===== src/rtl/comp_search_if.sv =====
// Probe/flag bus between a search engine and a comp magnitude comparator.
// master drives probe and reads isbig/iseq/issmall; slave is the comparator.
interface comp_search_if #(
  parameter int W = 4
);

  logic [W-1:0] probe;
  logic         isbig;
  logic         iseq;
  logic         issmall;

  modport master (
    output probe,
    input  isbig,
    input  iseq,
    input  issmall
  );

  modport slave (
    input  probe,
    output isbig,
    output iseq,
    output issmall
  );

endinterface


===== src/rtl/comp_search.sv =====
// Binary-search engine that locates the comparator's unknown a input.
// Ports: clk, rst_n (sync, active-low), start, cmp (probe/flag bus),
// busy, done (1-cycle pulse), found, err, result, steps (held until start).
module comp_search #(
  parameter int W       = 4,
  parameter int CMP_LAT = 1,
  parameter int SW      = $clog2(W + 2)
) (
  input  logic                 clk,
  input  logic                 rst_n,
  input  logic                 start,
  comp_search_if.master        cmp,
  output logic                 busy,
  output logic                 done,
  output logic                 found,
  output logic                 err,
  output logic [W-1:0]         result,
  output logic [SW-1:0]        steps
);

  localparam int CW =
    (CMP_LAT > 1) ? $clog2(CMP_LAT) : 1;

  localparam logic [CW-1:0] CLAST =
    CW'(CMP_LAT - 1);

  localparam logic [W-1:0] MAXV = '1;

  generate
    if (CMP_LAT < 1) begin : g_lat_chk
      $error("CMP_LAT must be at least 1");
    end
    if (W < 1) begin : g_w_chk
      $error("W must be at least 1");
    end
  endgenerate

  typedef enum logic [1:0] {
    IDLE,
    PROBE,
    DONE
  } state_t;

  state_t          st_q;
  state_t          st_d;

  logic [W-1:0]    probe_q;
  logic [W-1:0]    probe_d;
  logic [W-1:0]    lo_q;
  logic [W-1:0]    lo_d;
  logic [W-1:0]    hi_q;
  logic [W-1:0]    hi_d;
  logic [CW-1:0]   cnt_q;
  logic [CW-1:0]   cnt_d;

  logic            busy_q;
  logic            busy_d;
  logic            done_q;
  logic            done_d;
  logic            found_q;
  logic            found_d;
  logic            err_q;
  logic            err_d;
  logic [W-1:0]    result_q;
  logic [W-1:0]    result_d;
  logic [SW-1:0]   steps_q;
  logic [SW-1:0]   steps_d;

  logic            onehot;
  logic            sample;
  logic [W:0]      sum;

  // True for exactly one flag: xor catches odd counts,
  // the and-term rejects all three.
  assign onehot =
    (cmp.isbig ^ cmp.iseq ^ cmp.issmall) &
    ~(cmp.isbig & cmp.iseq & cmp.issmall);

  assign sample = (cnt_q == CLAST);

  always_ff @(posedge clk) begin
    if (!rst_n) begin
      st_q     <= IDLE;
      probe_q  <= '0;
      lo_q     <= '0;
      hi_q     <= '0;
      cnt_q    <= '0;
      busy_q   <= 1'b0;
      done_q   <= 1'b0;
      found_q  <= 1'b0;
      err_q    <= 1'b0;
      result_q <= '0;
      steps_q  <= '0;
    end else begin
      st_q     <= st_d;
      probe_q  <= probe_d;
      lo_q     <= lo_d;
      hi_q     <= hi_d;
      cnt_q    <= cnt_d;
      busy_q   <= busy_d;
      done_q   <= done_d;
      found_q  <= found_d;
      err_q    <= err_d;
      result_q <= result_d;
      steps_q  <= steps_d;
    end
  end

  always_comb begin
    st_d     = st_q;
    probe_d  = probe_q;
    lo_d     = lo_q;
    hi_d     = hi_q;
    cnt_d    = cnt_q;
    busy_d   = busy_q;
    done_d   = 1'b0;
    found_d  = found_q;
    err_d    = err_q;
    result_d = result_q;
    steps_d  = steps_q;
    sum      = '0;

    unique case (st_q)
      IDLE: begin
        if (start) begin
          lo_d     = '0;
          hi_d     = MAXV;
          probe_d  = MAXV >> 1;
          steps_d  = '0;
          found_d  = 1'b0;
          err_d    = 1'b0;
          result_d = '0;
          busy_d   = 1'b1;
          cnt_d    = '0;
          st_d     = PROBE;
        end
      end

      PROBE: begin
        if (!sample) begin
          cnt_d = cnt_q + 1'b1;
        end else begin
          cnt_d   = '0;
          steps_d = steps_q + 1'b1;
          if (!onehot) begin
            err_d  = 1'b1;
            busy_d = 1'b0;
            done_d = 1'b1;
            st_d   = DONE;
          end else begin
            unique case (1'b1)
              cmp.iseq: begin
                found_d  = 1'b1;
                result_d = probe_q;
                busy_d   = 1'b0;
                done_d   = 1'b1;
                st_d     = DONE;
              end
              cmp.isbig: begin
                if (probe_q == hi_q) begin
                  err_d  = 1'b1;
                  busy_d = 1'b0;
                  done_d = 1'b1;
                  st_d   = DONE;
                end else begin
                  lo_d = probe_q + 1'b1;
                end
              end
              cmp.issmall: begin
                // probe==lo also covers probe==0,
                // so the decrement never wraps.
                if (probe_q == lo_q) begin
                  err_d  = 1'b1;
                  busy_d = 1'b0;
                  done_d = 1'b1;
                  st_d   = DONE;
                end else begin
                  hi_d = probe_q - 1'b1;
                end
              end
              default: begin
                st_d = st_q;
              end
            endcase
            // Midpoint in W+1 bits so lo+hi cannot overflow.
            if (st_d == PROBE) begin
              sum     = {1'b0, lo_d} + {1'b0, hi_d};
              probe_d = sum[W:1];
            end
          end
        end
      end

      DONE: begin
        st_d = IDLE;
      end

      default: begin
        st_d = IDLE;
      end
    endcase
  end

  assign cmp.probe = probe_q;
  assign busy      = busy_q;
  assign done      = done_q;
  assign found     = found_q;
  assign err       = err_q;
  assign result    = result_q;
  assign steps     = steps_q;

endmodule


===== src/flat_wrapper.sv =====
// flat-port wrapper written by rule: the top's interface ports become plain ports
module comp_search_flat 
#(
  parameter int W       = 4,
  parameter int CMP_LAT = 1,
  parameter int SW      = $clog2(W + 2)
)
  (clk, rst_n, start, busy, done, found, err, result, steps, cmp_probe, cmp_isbig, cmp_iseq, cmp_issmall);
  comp_search_if #(.W(W)) cmp_i ();
  input  logic clk;
  input  logic rst_n;
  input  logic start;
  output logic busy;
  output logic done;
  output logic found;
  output logic err;
  output logic [W-1:0] result;
  output logic [SW-1:0] steps;
  output wire logic [$bits(cmp_i.probe)-1:0] cmp_probe;
  input wire logic [$bits(cmp_i.isbig)-1:0] cmp_isbig;
  input wire logic [$bits(cmp_i.iseq)-1:0] cmp_iseq;
  input wire logic [$bits(cmp_i.issmall)-1:0] cmp_issmall;
  assign cmp_probe = cmp_i.probe;
  assign cmp_i.isbig = cmp_isbig;
  assign cmp_i.iseq = cmp_iseq;
  assign cmp_i.issmall = cmp_issmall;
  comp_search #(.W(W), .CMP_LAT(CMP_LAT), .SW(SW)) u_core (.clk(clk), .rst_n(rst_n), .start(start), .cmp(cmp_i), .busy(busy), .done(done), .found(found), .err(err), .result(result), .steps(steps));
endmodule

===== config.mk =====
export PLATFORM = ihp-sg13g2
export DESIGN_NAME = comp_search_flat
export DESIGN_NICKNAME = d
export VERILOG_FILES = /design/src/rtl/comp_search_if.sv /design/src/rtl/comp_search.sv /design/src/flat_wrapper.sv
export SDC_FILE = /design/constraint.sdc
export NUM_CORES = 1
export LEC_CHECK = 0
export BUFFER_PORTS_ARGS = -buffer_cell sg13g2_buf_2
export CORE_MARGIN = 24
export CORE_UTILIZATION = 43
export DETAILED_ROUTE_END_ITERATION = 10
export PLACE_DENSITY = 0.61
export SYNTH_ARGS = -nofsm -noshare
export SYNTH_HDL_FRONTEND = slang
export SYNTH_SLANG_ARGS = --single-unit

===== constraint.sdc =====
create_clock -name clk -period 1.6 [get_ports clk]
set_input_delay 0.16 -clock clk [delete_from_list [all_inputs] [get_ports clk]]
set_output_delay 0.16 -clock clk [all_outputs]
set_load 0.005 [all_outputs]

==> flow_summary.ini, run 1 <==
[placed_design]
hpwl_um = 4480
port_buffers = 20
routabilityCongestion = 0.498
place_ws_ns = -0.0128
placed_area_um2 = 3130

[timing]
tns_ns = 0
max_freq_ghz = 0.662
finalSetupViolCount = 0
rsz0062_at_grt = true
worst_pin_slew_ns = 0.352
setup_slack_ns = 0.0891
slew_violations = 0
finalCritPeriodShare = 0.944
whs_ns = 0.144
drv_fanout = 0
hold_viol = 0
min_period_ns = 1.51
fin_skew_ns = 0.00546
slew_headroom = 0.860

[cts]
clk_pin_slew_ns = 0.05
cts_max_level = 2
cts_buffer_depth = 2
cts_tree = built
root_buffer = buf_4
clk_latency_ns = 0.20
tritoncts_num_sinks = 25
cts_buffers = 5

[critical_path]
path_max_fanout = 4
crit_required_ns = 1.65
arrival_ns = 1.56
worst_setup_path_start_kind = flip-flop
end_kind = flip-flop
crit_type = reg2reg

[global_routing]
grt_pass1_vias = 1479
grt_usage = 0.0505
grt_util_metal4 = 0.00342
grt_pass1_wl_um = 9150
grt_use_metal2 = 0.124
overflow = 0
grt_busiest_layer = Metal2
metal3_usage = 0.0804
grt_max_degree = 9
antenna_found_initial = 0

[yosys]
ys_seq_elements = 25
synth.top_cell.area_share = 0.434
synth_cells = 186
syn_area_um2 = 2820
synthDistinctLibCells = 27
synth_largest_area_cell = dfrbpq_1
avgSynthCellArea_um2 = 15.2
synth_area_leaders = dfrbpq_1, xnor2_1, a21oi_1
yosysWarnings = 1
yosysSeqAreaShare = 0.434

[routing]
drc = 0
totalWireLength_um = 5770
dr.pass1.iters = 4
via_count = 1462
antenna_left = 0
viasPerCell = 5.92
drt_iter0_markers = 111
wl_per_cell_um = 23.3

[floorplan]
die_y_um = 129
die_w_um = 129
num_tap_cells = 0
dieArea_um2 = 16600
start_util = 0.463
rows = 20
pin_count = 21
core_um2 = 6100

[finish]
postLayoutCellArea_um2 = 3280
diodes = 0
area_growth_pct = 16.4
fillers = 371
layout-drive-gt1-share = 0.150
nets = 252

[status]
status = finished clean

[pwr]
leakagePower_nw = 185
powerDensity_nw_per_um2 = 447
peakVddDrop_mv = 12.7

[hold_path]
min-delay-path-class = in2reg

[job]
drv_cap = 0
-- routing by layer --
metal	part of all wire	wire length [um]	vias to the layer above
Metal5	0	0	-
Metal4	0.058	337	0
Metal3	0.43	2500	62
Metal2	0.51	2930	645
Metal1	-	-	755
-- final cells by class --
class / instances / area [um^2] / area share
clock inverter: 3 / 16.3 / 0.00498
tie: 25 / 181 / 0.0553
multi-input combinational: 138 / 1380 / 0.421
inverter: 13 / 70.8 / 0.0216
timing repair buffer: 38 / 323 / 0.0984
sequential: 25 / 1240 / 0.377
clock buffer: 5 / 72.6 / 0.0221
-- critical path: stages, from the launching register on --
cell      delay [ns]
dfrbpq_2        0.21
xnor2_1         0.12
and4_1          0.20
o21ai_1         0.10
a221oi_1        0.21
o21ai_1         0.14
a21oi_2         0.12
a21oi_1         0.10
a221oi_1        0.17
-- cells in the final DEF, fill, tap and decap left out, types with 2 or more instances in the layout --
cell type / count
tiehi: 25
buf_2: 22
a21oi_1: 21
dfrbpq_1: 18
o21ai_1: 17
inv_1: 16
nand2_1: 16
xnor2_1: 15
buf_1: 15
nand3_1: 14
nor3_1: 13
nor2_1: 11
dfrbpq_2: 7
buf_4: 6
or2_1: 4
xor2_1: 3
nand4_1: 3
a21o_1: 3
nand2b_1: 3
a22oi_1: 3
mux2_1: 2
or3_1: 2
and4_1: 2
a221oi_1: 2
-- registers in the layout, indices dropped and copies added, names as in the netlist --
signal / cells
u_core.busy: 1
u_core.cmp.probe: 4
u_core.done: 1
u_core.err: 1
u_core.found: 1
u_core.hi_q: 4
u_core.lo_q: 4
u_core.result: 4
u_core.st_q: 2
u_core.steps: 3
-- power breakdown --
part	internal [mW]	switching [mW]
sequential	0.892	0.0217
clock	0.121	0.142
combinational	0.117	0.172
total	1.13	0.336
-- path summary, 6_finish.rpt --
kind / start / to / slack, ns / depth (start not counted)
worst min register to register: u_core.err / u_core.err / 0.29 / 2
worst min-delay path: rst_n / u_core.cmp.probe[2] / 0.14 / 3
worst max-delay path: u_core.cmp.probe[0] / u_core.cmp.probe[3] / 0.09 / 8
worst max register to register: u_core.cmp.probe[0] / u_core.cmp.probe[3] / 0.09 / 8
-- cells by family after synthesis --
logic type	count (synthesis)	synth area share
xor+xnor	18	0.0927
other cells	1	0.00257
mux	2	0.0129
buf+inv	22	0.0734
flops	25	0.434
simple gates	71	0.221
compound gates	47	0.163
-- through the flow --
stage	std cells	total power, mW	utilization
after global routing	247	1.54	0.538
after detailed placement	233	1.19	0.513
after CTS	242	1.46	0.529
after global placement	233	1.18	0.513
after floorplan	210	1.13	-
final	247	1.47	0.538
-- synthesized netlist by cell type (all sizes together) --
cell type  number
mux2            2
a21oi          22
nand2          17
tiehi           1
a21o            3
nand2b          3
and2            1
nor2           11
xnor2          15
inv            13
and3            1
a22oi           3
nor3           13
and4            2
dfrbpq         25
o21ai          17
or3             2
buf             9
a221oi          2
xor2            3
nand3          14
nand4           3
or2             4
-- what timing repair did --
action                     4_1_cts  5_1_grt
hold buffers                     0        0
pin swaps                        1       12
setup buffers                    1        5
hold endpoints to repair         0        0
gates resized for setup          0        9
setup endpoints to repair        1        4
Note: power is estimated with default switching activity, not from simulation.
==> inputs of run 2 (changes only) <==
--- a/config.mk
+++ b/config.mk
@@ -9,7 +9,7 @@
 export CORE_MARGIN = 24
 export CORE_UTILIZATION = 43
 export DETAILED_ROUTE_END_ITERATION = 10
-export PLACE_DENSITY = 0.61
+export PLACE_DENSITY = 0.63
 export SYNTH_ARGS = -nofsm -noshare
 export SYNTH_HDL_FRONTEND = slang
 export SYNTH_SLANG_ARGS = --single-unit
==> flow_summary.ini, run 2 (same netlist as run 1, synthesis figures left out) <==
[placed_design]
routabilityCongestion = 0.503
dp.cells = 232
place_ws_ns = -0.0369
hpwl_um = 4250
port_buffers = 20

[global_routing]
antenna_found_initial = 0
overflow = 0
grt_max_degree = 9
grt_pass1_vias = 1402
grt_usage = 0.0487
grt_pass1_wl_um = 8780

[floorplan]
die_w_um = 129
dieArea_um2 = 16600
rows = 20
pin_count = 21
core_um2 = 6100
die_y_um = 129
num_tap_cells = 0
start_util = 0.463

[cts]
clk_pin_slew_ns = 0.05
cts_max_level = 2
cts_buffers = 5
cts_buffer_depth = 2
root_buffer = buf_4
tritoncts_num_sinks = 25
clk_latency_ns = 0.20
cts_tree = built

[finish]
final_util = 0.543
layout-drive-gt1-share = 0.147
final_cells = 251
final_cell_mix = tiehi, a21oi_1, buf_2
area_growth_pct = 17.5
diodes = 0
nets = 256
fillers = 375
final_common_cell = tiehi

[critical_path]
crit_required_ns = 1.66
rr_startpoint = u_core.hi_q[3]
end_kind = flip-flop
path_max_fanout = 4
worstPathCellList = xnor2_1, buf_1, nand4_1, buf_4, nand3_1, a221oi_1, o21ai_1, a21oi_2, a21oi_1, a221oi_1
startpoint = u_core.hi_q[3]
path_buf_inv = 2
arrival_ns = 1.63
worst_setup_path_start_kind = flip-flop
crit_path_max_incr_delay_ns = 0.22
cpMaxStageDelayCell = a221oi_1
crit_top_cell = a221oi_1
cp_top_family = compound AO/OA/AOI/OAI gates
crit_type = reg2reg

[routing]
antenna_left = 0
drt_iter0_markers = 137
wl_metal3_um = 2470
via_count = 1460
wl_per_cell_um = 22.6
viasPerCell = 5.82
drc = 0
totalWireLength_um = 5680
metal4_length_um = 169
drt-metal2-wl_um = 3040
dr.pass1.iters = 4

[timing]
hold_viol = 0
slew_violations = 0
slew_headroom = 0.869
min_period_ns = 1.56
fin_skew_ns = 0.00671
finalCritPeriodShare = 0.977
setup_slack_ns = 0.0361
finalSetupViolCount = 0
rsz0062_at_grt = true
max_freq_ghz = 0.639
drv_fanout = 0
worst_pin_slew_ns = 0.329

[pwr]
p_seq_frac = 0.616
combPwrFrac = 0.205
switchingPower_mw = 0.344
peakVddDrop_mv = 2.13
leakagePower_nw = 182
p_clk_frac = 0.179
fin_total_pwr_mw = 1.48
powerDensity_nw_per_um2 = 448
intPower_mw = 1.14
switching_share = 0.232

[status]
status = finished clean

[job]
drv_cap = 0

[hold_path]
min-delay-path-class = in2reg
min_from = rst_n
-- run 2: cell count changes in the layout (fill, tap and decap cells not counted) --
cell     change
buf_1        +5
buf_2        -1
nand2_2      +1
nand2_1      -1
-- run 2: layer usage --
| layer | track usage | vias up | share of wire |
|---|---|---|---|
| Metal2 | 0.125 | 663 | 0.54 |
| Metal5 | 0 | - | 0 |
| Metal3 | 0.0740 | 32 | 0.43 |
| Metal1 | - | 765 | - |
| Metal4 | 0.00143 | 0 | 0.030 |
-- run 2: power groups by stage --
stage                     combinational [mW]  sequential [mW]  clock, mW
after floorplan                        0.216            0.916          0
after global placement                 0.262            0.920          0
after detailed placement               0.269            0.921          0
after CTS                              0.275            0.909      0.281
after global routing                   0.336            0.915      0.306
final                                  0.304            0.914      0.266
-- run 2: stage by stage --
step                instance area (um^2)  TNS [ns]  hold WS (ns)
floorplan                           2990         0         0.245
global placement                    3120         0         0.279
detailed placement                  3120   -0.0369         0.279
CTS                                 3220         0         0.135
global route                        3310   -0.0901         0.137
finish                              3310         0         0.146
-- run 2: cell type report --
class	instances	area, um^2	share of cell area
Clock buffer	5	72.6	0.0219
Clock inverter	3	16.3	0.00493
Inverter	13	70.8	0.0214
Multi-Input combinational cell	138	1380	0.418
Sequential cell	25	1240	0.373
Tie cell	25	181	0.0548
Timing Repair Buffer	42	350	0.106
-- run 2: path summary, 6_finish.rpt --
check | end | slack, ns | depth (start not counted)
max | u_core.cmp.probe[3] | 0.04 | 10
min | u_core.st_q[0] | 0.15 | 3
max reg2reg | u_core.cmp.probe[3] | 0.04 | 10
min reg2reg | u_core.err | 0.29 | 2
-- run 2: timing repair --
item,in CTS,in global routing
endpoints found under the hold margin,0,0
resized for setup,0,9
endpoints found under the setup margin,2,6
hold buffers,0,0
pin swaps,3,15
setup buffers,2,9
-- run 2: worst register-to-register path, stage by stage, from the launching register on --
cell	delay, ns
dfrbpq_2	0.21
xnor2_1	0.12
buf_1	0.10
nand4_1	0.05
buf_4	0.10
nand3_1	0.10
a221oi_1	0.22
o21ai_1	0.16
a21oi_2	0.12
a21oi_1	0.10
a221oi_1	0.15
==> inputs of run 3 (changes only) <==
--- a/config.mk
+++ b/config.mk
@@ -6,7 +6,6 @@
 export NUM_CORES = 1
 export LEC_CHECK = 0
 export BUFFER_PORTS_ARGS = -buffer_cell sg13g2_buf_2
-export CORE_MARGIN = 24
 export CORE_UTILIZATION = 43
 export DETAILED_ROUTE_END_ITERATION = 10
 export PLACE_DENSITY = 0.63
==> flow_summary.ini, run 3 (same netlist as run 1, synthesis figures left out) <==
[status]
status = finished clean

[timing]
finalSetupViolCount = 0
slew_headroom = 0.850
fin_skew_ns = 0.00634
slew_violations = 0
whs_ns = 0.146
tns_ns = 0
worst_pin_slew_ns = 0.375
setup_slack_ns = 0.121
min_period_ns = 1.48
max_freq_ghz = 0.676
hold_viol = 0
drv_fanout = 0
finalCritPeriodShare = 0.924

[global_routing]
grt_usage = 0.0537
overflow = 0
grt_pass1_wl_um = 8190
antenna_found_initial = 0
metal3_usage = 0.0862
grt_max_degree = 9
grt_pass1_vias = 1384
grt_use_metal2 = 0.135
grt_busiest_layer = Metal2
grt_util_metal4 = 0

[critical_path]
crit_type = reg2reg
worst_setup_path_start_kind = flip-flop
path_max_fanout = 4
end_kind = flip-flop
arrival_ns = 1.54
crit_required_ns = 1.66
startpoint = u_core.cmp.probe[0]
rr_startpoint = u_core.cmp.probe[0]

[floorplan]
rows = 21
core_um2 = 6400
num_tap_cells = 0
dieArea_um2 = 13500
die_w_um = 116
start_util = 0.440
pin_count = 21
die_y_um = 116

[placed_design]
dp.cells = 233
hpwl_um = 3860
place_ws_ns = 0.0545
port_buffers = 20
routabilityCongestion = 0.464

[hold_path]
min-delay-path-class = in2reg
min_from = rst_n

[cts]
cts_buffer_depth = 2
clk_pin_slew_ns = 0.05
cts_buffers = 5
postCtsHoldBufs = 0
cts_max_level = 2
clk_latency_ns = 0.20
tritoncts_num_sinks = 25
root_buffer = buf_4
cts_tree = built

[routing]
wl_per_cell_um = 20.2
antenna_left = 0
drt_iter0_markers = 93
totalWireLength_um = 4950
viasPerCell = 5.66
via_count = 1387
drc = 0
dr.pass1.iters = 4

[finish]
layout-drive-gt1-share = 0.147
final_cell_mix = tiehi, buf_2, a21oi_1, dfrbpq_1, o21ai_1
nets = 250
area_growth_pct = 15.7
diodes = 0
final_cells = 245
final_common_cell = tiehi

[job]
drv_cap = 0

[pwr]
powerDensity_nw_per_um2 = 445
leakagePower_nw = 202
peakVddDrop_mv = 1.80
run 3: changes by cell type in the layout (fill, tap and decap cells not counted), sizes merged:
| cell | before | now |
|---|---|---|
| buf | 47 | 41 |
run 3: report_power, final:
| group | switching, mW | internal [mW] |
|---|---|---|
| Sequential | 0.0222 | 0.890 |
| Combinational | 0.161 | 0.115 |
| Clock | 0.142 | 0.121 |
| Total | 0.326 | 1.13 |
run 3: layout make-up:
| type | count | area (um^2) |
|---|---|---|
| flip-flops and latches | 25 | 1230 |
| clock inverters | 3 | 16.3 |
| clock buffers | 5 | 72.6 |
| tie cells | 25 | 181 |
| multi-input cells | 138 | 1380 |
| repair buffers | 36 | 305 |
| inverters | 13 | 70.8 |
| fillers | 412 | 3140 |
run 3: worst max-delay path: stages (launching register included):
cell and delay (ns):
dfrbpq_2 0.22, xnor2_1 0.11, and4_1 0.20, o21ai_1 0.08, a221oi_1 0.24, o21ai_1 0.13, a21oi_2 0.12, a21oi_1 0.08
a221oi_1 0.15
run 3: path summary, 6_finish.rpt:
check,to,slack [ns],cells past startpoint
setup / recovery,u_core.cmp.probe[3],0.12,8
hold / removal,u_core.st_q[0],0.15,3
setup reg to reg,u_core.cmp.probe[3],0.12,8
hold reg to reg,u_core.err,0.30,2
run 3: through the flow:
| step | total power, mW | cell area (um^2) | util |
|---|---|---|---|
| 2_1_floorplan | 1.13 | 2990 | - |
| 3_3_place_gp | 1.18 | 3130 | 0.489 |
| 3_5_place_dp | 1.18 | 3130 | 0.489 |
| 4_1_cts | 1.45 | 3220 | 0.503 |
| 5_1_grt | 1.53 | 3260 | 0.510 |
| 6_report | 1.45 | 3260 | 0.510 |
run 3: repair_timing:
item / in CTS / in global routing
setup buffers: 0 / 4
hold endpoints to repair: 0 / 0
setup endpoints to repair: 0 / 3
resized for setup: 0 / 7
run 3: layer usage:
| layer | vias up | wire, um |
|---|---|---|
| Metal5 | - | 0 |
| Metal4 | 0 | 230 |
| Metal3 | 42 | 2200 |
| Metal2 | 589 | 2520 |
| Metal1 | 756 | - |
